### config.mk
export PLATFORM = ihp-sg13g2
export DESIGN_NAME = ultrasword_jonz9_flat
export DESIGN_NICKNAME = d
export VERILOG_FILES = /design/src/rtl/ultrasword_jonz9_if.sv /design/src/rtl/ultrasword_jonz9.sv /design/src/flat_wrapper.sv
export SDC_FILE = /design/constraint.sdc
export NUM_CORES = 1
export LEC_CHECK = 0
export BUFFER_PORTS_ARGS = -buffer_cell sg13g2_buf_4
export CORE_MARGIN = 20
export CORE_UTILIZATION = 34
export CTS_CLUSTER_SIZE = 5
export DETAILED_ROUTE_END_ITERATION = 8
export PLACE_DENSITY = 0.51
export SLEW_MARGIN = 20
export SYNTH_ARGS = -nofsm -noshare
export SYNTH_HDL_FRONTEND = slang
export SYNTH_SLANG_ARGS = --single-unit
### constraint.sdc
create_clock -name clk -period 3.1 [get_ports clk]
set_clock_uncertainty 0.1 [all_clocks]
set_input_delay 0.62 -clock clk [delete_from_list [all_inputs] [get_ports clk]]
set_output_delay 0.62 -clock clk [all_outputs]
set_load 0.02 [all_outputs]
### src/rtl/ultrasword_jonz9_if.sv
// User-tile pin bundle for the ultrasword_jonz9 UART: dedicated inputs/outputs and the
// bidirectional byte lane.
interface ultrasword_jonz9_if;
  logic       ena;
  logic [7:0] ui_in;
  logic [7:0] uo_out;
  logic [7:0] uio_in;
  logic [7:0] uio_out;
  logic [7:0] uio_oe;

  modport master (output ena, ui_in, uio_in, input uo_out, uio_out, uio_oe);
  modport slave  (input ena, ui_in, uio_in, output uo_out, uio_out, uio_oe);
endinterface

### src/rtl/ultrasword_jonz9.sv
// Full-duplex 8N1 UART in the user-tile pinout: TX byte from uio_in on a tx_start_n falling
// edge, last RX byte shown a nibble at a time on uo_out[7:4] beside the line and status flags.
module ultrasword_jonz9 #(
  parameter int unsigned CLKS_PER_BIT = 16
) (
  input logic          clk,
  input logic          rst,
  ultrasword_jonz9_if.slave io
);
  localparam int unsigned CNT_W = $clog2(CLKS_PER_BIT);
  localparam logic [CNT_W-1:0] CNT_LAST = CNT_W'(CLKS_PER_BIT - 1);
  localparam logic [CNT_W-1:0] CNT_HALF = CNT_W'(CLKS_PER_BIT / 2 - 1);

  typedef enum logic [1:0] {TX_IDLE, TX_START, TX_DATA, TX_STOP} tx_state_e;
  typedef enum logic [2:0] {RX_IDLE, RX_START, RX_DATA, RX_STOP, RX_WAIT_HIGH} rx_state_e;

  // Synchronizer lanes: [0] rx, [1] tx_start_n, [2] rx_ack_n
  logic [2:0] sync1_q, sync1_d, sync2_q, sync2_d;
  logic       start_prev_q, start_prev_d;

  tx_state_e        tx_state_q, tx_state_d;
  logic [CNT_W-1:0] tx_cnt_q, tx_cnt_d;
  logic [2:0]       tx_bit_q, tx_bit_d;
  logic [7:0]       tx_shift_q, tx_shift_d;
  logic             tx_q, tx_d, tx_busy_q, tx_busy_d;

  rx_state_e        rx_state_q, rx_state_d;
  logic [CNT_W-1:0] rx_cnt_q, rx_cnt_d;
  logic [2:0]       rx_bit_q, rx_bit_d;
  logic [7:0]       rx_shift_q, rx_shift_d, rx_data_q, rx_data_d;
  logic             rx_valid_q, rx_valid_d, rx_ferr_q, rx_ferr_d;

  logic rx_s, start_n_s, ack_n_s;
  logic unused_inputs;

  assign rx_s      = sync2_q[0];
  assign start_n_s = sync2_q[1];
  assign ack_n_s   = sync2_q[2];
  assign unused_inputs = ^{io.ena, io.ui_in[7:4]};

  always_comb begin
    sync1_d      = {io.ui_in[3], io.ui_in[1], io.ui_in[0]};
    sync2_d      = sync1_q;
    start_prev_d = start_n_s;

    tx_state_d = tx_state_q;
    tx_cnt_d   = tx_cnt_q;
    tx_bit_d   = tx_bit_q;
    tx_shift_d = tx_shift_q;
    tx_d       = tx_q;
    tx_busy_d  = tx_busy_q;
    unique case (tx_state_q)
      TX_IDLE: begin
        if (start_prev_q && !start_n_s) begin
          tx_shift_d = io.uio_in;
          tx_cnt_d   = '0;
          tx_d       = 1'b0;
          tx_busy_d  = 1'b1;
          tx_state_d = TX_START;
        end
      end
      TX_START: begin
        tx_cnt_d = tx_cnt_q + CNT_W'(1);
        if (tx_cnt_q == CNT_LAST) begin
          tx_cnt_d   = '0;
          tx_bit_d   = '0;
          tx_d       = tx_shift_q[0];
          tx_state_d = TX_DATA;
        end
      end
      TX_DATA: begin
        tx_cnt_d = tx_cnt_q + CNT_W'(1);
        if (tx_cnt_q == CNT_LAST) begin
          tx_cnt_d = '0;
          if (tx_bit_q == 3'd7) begin
            tx_d       = 1'b1;
            tx_state_d = TX_STOP;
          end else begin
            tx_bit_d   = tx_bit_q + 3'd1;
            tx_d       = tx_shift_q[1];
            tx_shift_d = {1'b0, tx_shift_q[7:1]};
          end
        end
      end
      TX_STOP: begin
        tx_cnt_d = tx_cnt_q + CNT_W'(1);
        if (tx_cnt_q == CNT_LAST) begin
          tx_busy_d  = 1'b0;
          tx_state_d = TX_IDLE;
        end
      end
      default: tx_state_d = TX_IDLE;
    endcase

    rx_state_d = rx_state_q;
    rx_cnt_d   = rx_cnt_q;
    rx_bit_d   = rx_bit_q;
    rx_shift_d = rx_shift_q;
    rx_data_d  = rx_data_q;
    rx_ferr_d  = rx_ferr_q;
    // Ack clears first so a same-cycle completed frame below wins
    rx_valid_d = ack_n_s ? rx_valid_q : 1'b0;
    unique case (rx_state_q)
      RX_IDLE: begin
        if (!rx_s) begin
          rx_cnt_d   = '0;
          rx_state_d = RX_START;
        end
      end
      RX_START: begin
        rx_cnt_d = rx_cnt_q + CNT_W'(1);
        if (rx_cnt_q == CNT_HALF) begin
          rx_cnt_d = '0;
          if (rx_s) begin
            rx_state_d = RX_IDLE;
          end else begin
            rx_ferr_d  = 1'b0;
            rx_valid_d = 1'b0;
            rx_bit_d   = '0;
            rx_state_d = RX_DATA;
          end
        end
      end
      RX_DATA: begin
        rx_cnt_d = rx_cnt_q + CNT_W'(1);
        if (rx_cnt_q == CNT_LAST) begin
          rx_cnt_d   = '0;
          rx_shift_d = {rx_s, rx_shift_q[7:1]};
          rx_bit_d   = rx_bit_q + 3'd1;
          if (rx_bit_q == 3'd7) rx_state_d = RX_STOP;
        end
      end
      RX_STOP: begin
        rx_cnt_d = rx_cnt_q + CNT_W'(1);
        if (rx_cnt_q == CNT_LAST) begin
          rx_cnt_d = '0;
          if (rx_s) begin
            rx_data_d  = rx_shift_q;
            rx_valid_d = 1'b1;
            rx_state_d = RX_IDLE;
          end else begin
            rx_ferr_d  = 1'b1;
            rx_state_d = RX_WAIT_HIGH;
          end
        end
      end
      RX_WAIT_HIGH: if (rx_s) rx_state_d = RX_IDLE;
      default: rx_state_d = RX_IDLE;
    endcase
  end

  always_ff @(posedge clk) begin
    if (rst) begin
      sync1_q      <= '1;
      sync2_q      <= '1;
      start_prev_q <= 1'b1;
      tx_state_q   <= TX_IDLE;
      tx_cnt_q     <= '0;
      tx_bit_q     <= '0;
      tx_shift_q   <= '0;
      tx_q         <= 1'b1;
      tx_busy_q    <= 1'b0;
      rx_state_q   <= RX_IDLE;
      rx_cnt_q     <= '0;
      rx_bit_q     <= '0;
      rx_shift_q   <= '0;
      rx_data_q    <= '0;
      rx_valid_q   <= 1'b0;
      rx_ferr_q    <= 1'b0;
    end else begin
      sync1_q      <= sync1_d;
      sync2_q      <= sync2_d;
      start_prev_q <= start_prev_d;
      tx_state_q   <= tx_state_d;
      tx_cnt_q     <= tx_cnt_d;
      tx_bit_q     <= tx_bit_d;
      tx_shift_q   <= tx_shift_d;
      tx_q         <= tx_d;
      tx_busy_q    <= tx_busy_d;
      rx_state_q   <= rx_state_d;
      rx_cnt_q     <= rx_cnt_d;
      rx_bit_q     <= rx_bit_d;
      rx_shift_q   <= rx_shift_d;
      rx_data_q    <= rx_data_d;
      rx_valid_q   <= rx_valid_d;
      rx_ferr_q    <= rx_ferr_d;
    end
  end

  assign io.uo_out  = {(io.ui_in[2] ? rx_data_q[3:0] : rx_data_q[7:4]),
                       rx_ferr_q, rx_valid_q, tx_busy_q, tx_q};
  assign io.uio_out = '0;
  assign io.uio_oe  = '0;
endmodule

### src/flat_wrapper.sv
// flat-port wrapper written by rule: the top's interface ports become plain ports
module ultrasword_jonz9_flat 
#(
  parameter int unsigned CLKS_PER_BIT = 16
)
  (clk, rst, io_ena, io_ui_in, io_uio_in, io_uo_out, io_uio_out, io_uio_oe);
  ultrasword_jonz9_if io_i ();
  input logic clk;
  input logic rst;
  input wire logic [$bits(io_i.ena)-1:0] io_ena;
  input wire logic [$bits(io_i.ui_in)-1:0] io_ui_in;
  input wire logic [$bits(io_i.uio_in)-1:0] io_uio_in;
  output wire logic [$bits(io_i.uo_out)-1:0] io_uo_out;
  output wire logic [$bits(io_i.uio_out)-1:0] io_uio_out;
  output wire logic [$bits(io_i.uio_oe)-1:0] io_uio_oe;
  assign io_i.ena = io_ena;
  assign io_i.ui_in = io_ui_in;
  assign io_i.uio_in = io_uio_in;
  assign io_uo_out = io_i.uo_out;
  assign io_uio_out = io_i.uio_out;
  assign io_uio_oe = io_i.uio_oe;
  ultrasword_jonz9 #(.CLKS_PER_BIT(CLKS_PER_BIT)) u_core (.clk(clk), .rst(rst), .io(io_i));
endmodule
==> results of run 1 <==
metrics by stage:
step	util	area, sq um	hold slack, ps
after floorplan	-	5650	166
after global routing	0.409	5890	205
after global placement	0.399	5750	169
after detailed placement	0.399	5750	172
after CTS	0.409	5890	192
final	0.409	5890	187
per-layer routing:
metal	routed length [um]	vias to the layer above	global-route usage
Metal5	0	-	0
Metal4	26	0	0
Metal3	3640	8	0.0716
Metal2	4060	875	0.0977
Metal1	-	1188	-
worst max-delay path: stages:
cell,delay (ps)
buf_4,80
mux2_1,160
buf_4,90
flip-flops by register name, summed over array words and instances (netlist names), 2 cells and up:
name               flops
u_core.rx_bit_q        3
u_core.sync1_q         3
u_core.rx_data_q       8
u_core.sync2_q         3
u_core.rx_shift_q      8
u_core.tx_shift_q      8
u_core.tx_bit_q        3
u_core.tx_cnt_q        4
u_core.tx_state_q      2
u_core.rx_cnt_q        4
u_core.rx_state_q      3
path summary, 6_finish.rpt:
kind                 startpoint  slack (ps)  cells past startpoint                   end
max                 io_ui_in[2]        1430                      3          io_uo_out[6]
min           u_core.sync1_q[1]         190                      1     u_core.sync2_q[1]
max reg2reg  u_core.tx_cnt_q[1]        1660                      6  u_core.tx_shift_q[6]
min reg2reg   u_core.sync1_q[1]         190                      1     u_core.sync2_q[1]
synthesized netlist by cell type (all sizes together) (4+ instances only):
master and number:
a21oi 35, a22oi 4, and2 10, buf 34, dfrbpq 54, inv 9
mux2 19, nand2 38, nand2b 15, nand3 6, nand4 6, nor2 26
nor3 8, o21ai 15, or2 11
final cells by class:
class                   count  area share
clock inverters             2     0.00185
multi-input cells         215       0.360
tie cells                  70      0.0862
clock buffers               9      0.0222
repair buffers             38      0.0727
inverters                   9     0.00832
flip-flops and latches     54       0.449
layout by cell type (no fill, tap or decap), drive strengths merged, types with 4 or more instances in the layout:
cell / Yosys / final
a21oi: 35 / 35
a22oi: 4 / 4
and2: 10 / 10
buf: 34 / 47
dfrbpq: 54 / 54
inv: 9 / 11
mux2: 19 / 19
nand2: 38 / 38
nand2b: 15 / 15
nand3: 6 / 6
nand4: 6 / 6
nor2: 26 / 26
nor3: 8 / 8
o21ai: 15 / 15
or2: 11 / 11
tiehi: 1 / 54
tielo: 1 / 16
report_power, final:
group / internal (mW) / switching, mW
sequential: 0.950 / 0.0102
combinational: 0.0364 / 0.0540
clock: 0.109 / 0.149
total: 1.10 / 0.213
cells by family (layout without fill, tap and decap cells):
family | count (synthesis) | count (layout) | share of synthesized area
multiplexers | 19 | 19 | 0.0669
flip-flops | 54 | 54 | 0.513
AND/OR/NAND/NOR | 134 | 134 | 0.226
XOR/XNOR | 3 | 3 | 0.00845
AO/OA/AOI/OAI | 59 | 59 | 0.110
buffers and inverters | 43 | 58 | 0.0725
other | 2 | 70 | 0.00282
==> reports/metrics.yaml, run 1 <==
power_and_ir_drop:
  p_leak_nw: 548
  power_density_mw_per_mm2: 222
  total_power_mw: 1.31
  ir_drop_uv: 2800
placement:
  dp.cells: 386
  dp_hpwl_um: 5850
  numPortBuffers: 21
  dpl_worst_slack_ps: 1430
  globalplace.congestion: 0.500
sta:
  slew_viol_final: 0
  final_min_period_over_clock_period: 0.538
  relSlewSlack: 0.887
  fin_tns_setup_ps: 0
  min_period_ps: 1670
  clock.fmax_ghz: 0.599
  rsz0062_at_grt: "no"
  setup_slack_ps: 1430
  drv_fanout: 0
  setup_viol: 0
  worst-slew-pin-transition_ps: 283
  final_hold_viol_count: 0
cells_and_area:
  multi_input_area_sq_mm: 0.00212
  fill_cells: 914
  syn2layout_area_growth_pct: 14.3
  n_antenna_cell: 0
  final_cells: 397
  ff_latch_area_sq_mm: 0.00265
  final_net_count: 416
  drive_gt1_frac: 0.0831
routing:
  wirelength_um: 7720
  drtIter0Drc: 93
  drc: 0
  wl_per_cell_um: 19.5
  num_vias: 2071
  dr.pass1.iters: 4
  vias_per_cell: 5.22
  postRouteAntennaNets: 0
critical_path:
  end_kind: "primary output"
  critPathRequiredTime_ps: 2380
  crit_arrival_ps: 950
  startpoint_type: "input port"
  timing.setup.critical_path_class: "in -> out"
  crit_fanout: 4
hold_path:
  hp-class: "reg -> reg"
floorplanning:
  core_sq_mm: 0.0144
  die_w_um: 163
  dieArea_sq_mm: 0.0266
  die_h_um: 163
  ioPinCount: 43
  well_tap_count: 0
  row_count: 31
  initial_core_util: 0.358
synth:
  ys_warn_count: 1
  yosysTopAreaCell: "dfrbpq_1"
  synth_area_per_cell_sq_um: 16.4
  synth_top_area_share: 0.513
  syn_inst: 314
  ys_ff_latch: 54
  synth_area_leaders: "dfrbpq_1 51%, mux2_1 6.7%, a21oi_1 6.2%, nand2_1 5.2%, buf_1 3.7%"
  seq_area_frac_synth: 0.513
  netlist_area_sq_mm: 0.00515
  synth_cell_types: 33
  ys.flop_type: "dfrbpq_1"
cts:
  ctsHoldBuffers: 0
  cts_tree: "built"
  cts.sinks: 54
  root_buffer: "buf_4"
  cts_resized: 0
  clk_path_buf_depth: 2
  clkLatencyLatePin_ps: 230
  cts_buffers: 9
  path_clk_slew_ps: 50
  postCtsSetupBuffers: 0
  ctsHtreeMaxLevel: 3
global_routing:
  grt_pass1_vias: 2177
  grt_overflow: 0
  track_usage: 0.0416
  antenna_found_initial: 0
  grt_pass1_wl_um: 12800
  grt_max_degree: 9
run_status:
  status: "finished clean"
job:
  cap_violations: 0
Note: power is estimated with default switching activity, not from simulation.
==> run 2: changes to the inputs <==
Settings changed: ABC_AREA set to 1, PLACE_DENSITY 0.51 to 0.53.
Clock period 3.1 ns to 1.5 ns, I/O delays scaled along.
==> run 2 against run 1 <==
Compared with the run above: design area down 0.99%; via count up 3.0%; sequential cell count unchanged; non-clock buffer count up 1; final cell count up 8.3%; count of clock-buffer cells in the layout unchanged; utilization up 0.24 points; critical path depth up 3.
==> reports/metrics.yaml, run 2 <==
cts:
  cts_buffers: 9  # unchanged
  root_buffer: "buf_4"
  clkLatencyLatePin_ps: 240  # about the same
  path_clk_slew_ps: 50  # about the same
  postCtsSetupBuffers: 0  # unchanged
  ctsHoldBuffers: 0  # unchanged
  ctsHtreeMaxLevel: 3  # unchanged
  cts.sinks: 54  # unchanged
  clk_path_buf_depth: 2  # unchanged
  cts_tree: "built"
  cts_resized: 0  # unchanged
global_routing:
  top_usage_layer: "Metal2"
  grt_overflow: 0  # unchanged
  grt_max_degree: 9  # unchanged
  track_usage: 0.0415  # -0.000112
  grtUsagemetal3: 0.0693  # -0.00234
  grtUsagemetal4: 0  # unchanged
  antenna_found_initial: 0  # unchanged
  grt_use_metal2: 0.100  # +0.00259
  grt_pass1_vias: 2253  # +3.5%
  grt_pass1_wl_um: 12400  # -3.2%
routing:
  vias_per_cell: 4.96  # -4.9%
  drtIter0Drc: 70  # -25%
  dr.pass1.iters: 4  # unchanged
  wl_per_cell_um: 17.6  # -9.7%
  wirelength_um: 7550  # -2.2%
  postRouteAntennaNets: 0  # unchanged
  num_vias: 2134  # +3.0%
  drc: 0  # unchanged
critical_path:
  startpoint_type: "register"
  path_cells: "nand2_2 -> nor3_2 -> nand2_1 -> buf_1 -> o21ai_1 -> a21oi_1"
  cpMaxStageDelayCell: "dfrbpq_1"
  regToRegStartpoint: "u_core.rx_cnt_q[0]"
  crit_arrival_ps: 1300  # +350 ps
  crit_path_start: "u_core.rx_cnt_q[0]"
  max_stage_delay_ps: 220  # +60 ps
  end_kind: "register"
  critPathRequiredTime_ps: 1520  # -860 ps
  crit_fanout: 8  # +4
  timing.setup.critical_path_class: "reg -> reg"
sta:
  slew_viol_final: 0  # unchanged
  fin_tns_setup_ps: 0  # unchanged
  rsz0062_at_grt: "no"
  relSlewSlack: 0.909  # +0.0217
  worst-slew-pin-transition_ps: 229  # -54.5 ps
  clock.fmax_ghz: 0.778
  min_period_ps: 1290
  setup_viol: 0  # unchanged
  final_hold_viol_count: 0  # unchanged
  final_min_period_over_clock_period: 0.857
  drv_fanout: 0  # unchanged
synth:
  synth_top_area_share: 0.530  # +0.0168
  syn_inst: 341  # +8.6%
  synth_area_leaders: "dfrbpq_1 53%, a21oi_1 8.2%, nand2_1 6.0%, o21ai_1 5.6%, inv_1 4.7%"
  ys_warn_count: 1  # unchanged
  yosysTopAreaCell: "dfrbpq_1"
  synth_most_common_cell: "dfrbpq_1"
  ys.flop_type: "dfrbpq_1"
  netlist_area_sq_mm: 0.00499  # -3.2%
  seq_area_frac_synth: 0.530  # +0.0168
  synth_area_per_cell_sq_um: 14.6  # -11%
  synth_cell_types: 24  # -27%
  yosys-top-cells-count: "54 x dfrbpq_1, 45 x a21oi_1, 43 x inv_1"
  ys_ff_latch: 54  # unchanged
cells_and_area:
  final_net_count: 449  # +7.9%
  syn2layout_area_growth_pct: 16.9
  fill_cells: 906  # -0.88%
  n_antenna_cell: 0  # unchanged
  top_regs: "u_core.rx_data_q x8, u_core.rx_shift_q x8, u_core.tx_shift_q x8"
  final_cell_mix: "54 x dfrbpq_1, 54 x tiehi, 45 x inv_1, 45 x a21oi_1, 41 x nand2_1"
  drive_gt1_frac: 0.0977  # +0.0146
  final_cells: 430  # +8.3%
hold_path:
  hp-class: "in -> reg"
  min_from: "rst"
run_status:
  status: "finished clean"
power_and_ir_drop:
  p_int_mw: 2.51  # +130%
  ir_drop_uv: 11600  # +320%
  switching_power_mw: 0.698  # +230%
  clockPowerShare: 0.164  # -0.034
  power_density_mw_per_mm2: 551  # +150%
  swShare: 0.217  # +0.0541
  combPwrFrac: 0.170  # +0.101
  p_seq_frac: 0.666  # -0.067
  p_leak_nw: 540  # -1.4%
  total_power_mw: 3.21  # +150%
floorplanning:
  row_count: 31  # unchanged
  core_sq_mm: 0.0142  # -1.6%
  dieArea_sq_mm: 0.0260  # -2.4%
  die_w_um: 161  # -1.2%
  well_tap_count: 0  # unchanged
  initial_core_util: 0.352  # -0.00584
  die_h_um: 161  # -1.2%
  ioPinCount: 43  # unchanged
placement:
  globalplace.congestion: 0.500  # unchanged
  dp.cells: 419  # +8.5%
  numPortBuffers: 21  # unchanged
  dp_hpwl_um: 5920  # +1.3%
job:
  cap_violations: 0  # unchanged
==> run 2: changes by cell type after synthesis, sizes merged, moves of 8 or more <==
cell	change
or2	-11
nand2b	-8
and2	-10
inv	+36
a21oi	+11
nor2b	+16
mux2	-19
o21ai	+16
nor3	+10
==> run 2: logic make-up after synthesis <==
kind of cell	Yosys count	share of synthesized area
xor+xnor	1	0.00291
simple gates	130	0.219
flops	54	0.530
compound gates	80	0.149
buf+inv	74	0.0956
other cells	2	0.00291
==> run 2: worst max-delay path: cells and delay by family (launching register included) <==
| kind | cells | cell delay (ps) |
|---|---|---|
| AO/OA/AOI/OAI | 2 | 210 |
| flip-flops | 1 | 220 |
| AND/OR/NAND/NOR | 3 | 460 |
| buffers and inverters | 1 | 180 |
==> run 2: final cells by class <==
type | count | area (sq um) | area share
clock buffers | 9 | 131 | 0.0224
flip-flops and latches | 54 | 2650 | 0.453
repair buffers | 39 | 437 | 0.0750
tie cells | 70 | 508 | 0.0871
multi-input cells | 211 | 1850 | 0.318
clock inverters | 2 | 10.9 | 0.00187
inverters | 45 | 249 | 0.0426
==> run 2: through the flow <==
step	setup slack, ps	area, sq um	hold WS (ps)	utilization
finish	214	5830	115	0.412
global route	74.7	5830	89.6	0.412
CTS	212	5830	101	0.412
detailed placement	237	5690	156	0.402
global placement	259	5690	157	0.402
floorplan	445	5480	153	-
==> run 2: layer usage <==
layer   share of wire  routed length, um  vias to the layer above
Metal1              -                  -                     1232
Metal4         0.0089                 67                        0
Metal5              0                  0                        -
Metal3           0.45               3400                       14
Metal2           0.54               4080                      888
==> run 2: path summary, 6_finish.rpt <==
check / to / slack, ps / depth (start not counted)
worst max-delay path: u_core.rx_shift_q[4] / 210 / 6
worst min-delay path: u_core.tx_busy_q / 110 / 2
worst max register to register: u_core.rx_shift_q[4] / 210 / 6
worst min register to register: u_core.sync2_q[0] / 170 / 1
==> run 2: power by group through the flow <==
stage / clock network, mW / registers [mW] / logic, mW
after floorplan: 0 / 2.15 / 0.428
after global placement: 0 / 2.17 / 0.540
after detailed placement: 0 / 2.17 / 0.544
after CTS: 0.560 / 2.14 / 0.546
after global routing: 0.605 / 2.15 / 0.624
final: 0.526 / 2.14 / 0.546
==> run 3: changes to the inputs <==
Settings changed: SKIP_CTS_REPAIR_TIMING set to 1.
Clock period 1.5 ns to 1.16 ns, I/O delays scaled along.
==> run 3 against run 2 <==
Compared with the run above: the run now ends with negative setup slack unresolved; via count is 5.1% higher; sequential power is 29% higher; global-route usage is 0.19 points higher.
==> reports/metrics.yaml, run 3 (synthesized netlist as in run 2, its figures left out) <==
run_status:
  status: "complete, but fails checks"
  violations: "negative setup slack"
routing:
  dr.pass1.iters: 4  # unchanged
  postRouteAntennaNets: 0  # unchanged
  drtIter0Drc: 68  # -2.9%
  num_vias: 2242  # +5.1%
  wl_per_cell_um: 17.2  # -2.1%
  vias_per_cell: 4.84  # -2.4%
  wirelength_um: 7960  # +5.4%
  drc: 0  # unchanged
floorplanning:
  well_tap_count: 0  # unchanged
  dieArea_sq_mm: 0.0260  # unchanged
  row_count: 31  # unchanged
  die_h_um: 161  # unchanged
  ioPinCount: 43  # unchanged
  initial_core_util: 0.352  # unchanged
  core_sq_mm: 0.0142  # unchanged
  die_w_um: 161  # unchanged
sta:
  min_period_ps: 1160  # -124 ps
  fin_tns_setup_ps: -1.77  # -1.77 ps
  drv_fanout: 0  # unchanged
  setup_viol: 1  # +1
  setup_slack_ps: -1.77  # -216 ps
  rsz0062_at_grt: "yes"
  clock.fmax_ghz: 0.861  # +11%
  worst-slew-pin-transition_ps: 196  # -33.1 ps
  final_min_period_over_clock_period: 1.00  # +0.144
  slew_viol_final: 0  # unchanged
  final_hold_viol_count: 0  # unchanged
  relSlewSlack: 0.922  # +0.0132
critical_path:
  crit_path_start: "u_core.rx_cnt_q[0]"
  crit_end: "u_core.rx_bit_q[0]"
  path_cells: "nand2_2 -> buf_1 -> buf_2 -> nor3_2 -> nand3_1 -> buf_4 -> buf_8 -> a21oi_2 -> nor3_1"
  crit_arrival_ps: 1170  # -130 ps
  timing.setup.critical_path_class: "reg -> reg"
  regToRegStartpoint: "u_core.rx_cnt_q[0]"
  r2r_end: "u_core.rx_bit_q[0]"
  rrSetupSlack_ps: -2  # -220 ps
  ff2ff_path_depth: 9  # +3
  max_stage_delay_ps: 200  # -20 ps
  startpoint_type: "register"
  end_kind: "register"
  cpMaxStageDelayCell: "dfrbpq_2"
  critPathRequiredTime_ps: 1170  # -350 ps
  crit_fanout: 4  # -4
placement:
  globalplace.congestion: 0.499  # -0.20%
  dp.cells: 439  # +4.8%
  postPlaceCellArea_sq_mm: 0.00588  # +3.3%
  dp_hpwl_um: 6190  # +4.6%
  numPortBuffers: 21  # unchanged
cts:
  path_clk_slew_ps: 60  # about the same
  clkLatencyLatePin_ps: 230  # about the same
  cts_tree: "built"
  root_buffer: "buf_4"
  ctsHtreeMaxLevel: 3  # unchanged
  cts.sinks: 54  # unchanged
  clk_path_buf_depth: 2  # unchanged
  cts_buffers: 9  # unchanged
power_and_ir_drop:
  swShare: 0.223  # +0.00621
  combPwrFrac: 0.197  # +0.027
  p_int_mw: 3.34  # +33%
  ir_drop_uv: 5350  # -54%
  p_seq_frac: 0.645  # -0.021
  power_density_mw_per_mm2: 687  # +25%
  clockPowerShare: 0.159  # -0.005
  switching_power_mw: 0.959  # +38%
  p_leak_nw: 516  # -4.4%
  total_power_mw: 4.30  # +34%
global_routing:
  track_usage: 0.0434  # +0.00187
  antenna_found_initial: 0  # unchanged
  grt_overflow: 0  # unchanged
  grt_pass1_wl_um: 13200  # +6.6%
  grt_pass1_vias: 2355  # +4.5%
  grt_max_degree: 9  # unchanged
cells_and_area:
  final_area_sq_mm: 0.00625  # +7.2%
  syn2layout_area_growth_pct: 25.3
  final_cells: 463  # +7.7%
  n_antenna_cell: 0  # unchanged
  utilization: 0.441  # +0.0294
  drive_gt1_frac: 0.177  # +0.0794
  final_net_count: 482  # +7.3%
  final_cell_mix: "54 x tiehi, 48 x dfrbpq_1, 43 x a21oi_1"
  final_common_cell: "tiehi"
  top_regs: "u_core.rx_data_q x8, u_core.rx_shift_q x8, u_core.tx_shift_q x8"
job:
  cap_violations: 0  # unchanged
hold_path:
  hp-class: "in -> reg"
## run 3: cell types whose count changed in the layout (fill, tap and decap cells not counted), moves of 3 or more
cell,previous run,this run
nor2_2,1,4
dfrbpq_1,54,48
nor2_1,26,23
nand2_1,41,33
inv_1,45,42
nor3_2,3,6
buf_2,1,8
dfrbpq_2,0,6
nor3_1,15,12
nand2_2,4,12
buf_1,17,36
buf_4,30,35
## run 3: how the worst min path moves through the flow
stage	from	endpoint	slack [ps]	cells after the start
after global routing	io_ui_in[0]	u_core.sync1_q[0]	30	2
after CTS	io_ui_in[0]	u_core.sync1_q[0]	40	2
after detailed placement	u_core.sync1_q[0]	u_core.sync2_q[0]	160	1
final	io_ui_in[0]	u_core.sync1_q[0]	50	2
after floorplan	u_core.sync1_q[0]	u_core.sync2_q[0]	150	1
after global placement	u_core.sync1_q[1]	u_core.sync2_q[1]	150	1
## run 3: power groups by stage
stage | sequential (mW) | clock, mW | combinational, mW
5_1_grt | 2.78 | 0.786 | 0.952
3_5_place_dp | 2.79 | 0 | 0.772
6_report | 2.77 | 0.682 | 0.845
3_3_place_gp | 2.79 | 0 | 0.766
4_1_cts | 2.75 | 0.725 | 0.773
2_1_floorplan | 2.79 | 0 | 0.553
## run 3: layout make-up
class                   count  area (sq um)
flip-flops and latches     54          2660
multi-input cells         211          1930
fillers                   896          7920
inverters                  45           258
tie cells                  70           508
repair buffers             72           758
clock buffers               9           131
clock inverters             2          10.9
## run 3: critical path, delay by kind of cell (launching register included)
kind,cells,cell delay [ps]
flip-flops,1,200
AO/OA/AOI/OAI,1,60
AND/OR/NAND/NOR,4,320
buffers and inverters,4,360
## run 3: metal layers
layer / vias to the layer above / wire length (um) / GRT usage
Metal4: 0 / 141 / 0.000701
Metal2: 913 / 4280 / 0.104
Metal1: 1301 / - / -
Metal5: - / 0 / 0
Metal3: 28 / 3540 / 0.0721
## run 3: per-stage QoR
step / worst slack (ps) / hold slack (ps)
after floorplan: 119 / 153
final: -1.77 / 53.5
after CTS: -17.2 / 36.5
after global routing: -70.4 / 27.2
after detailed placement: 13.4 / 158
after global placement: 25.6 / 155
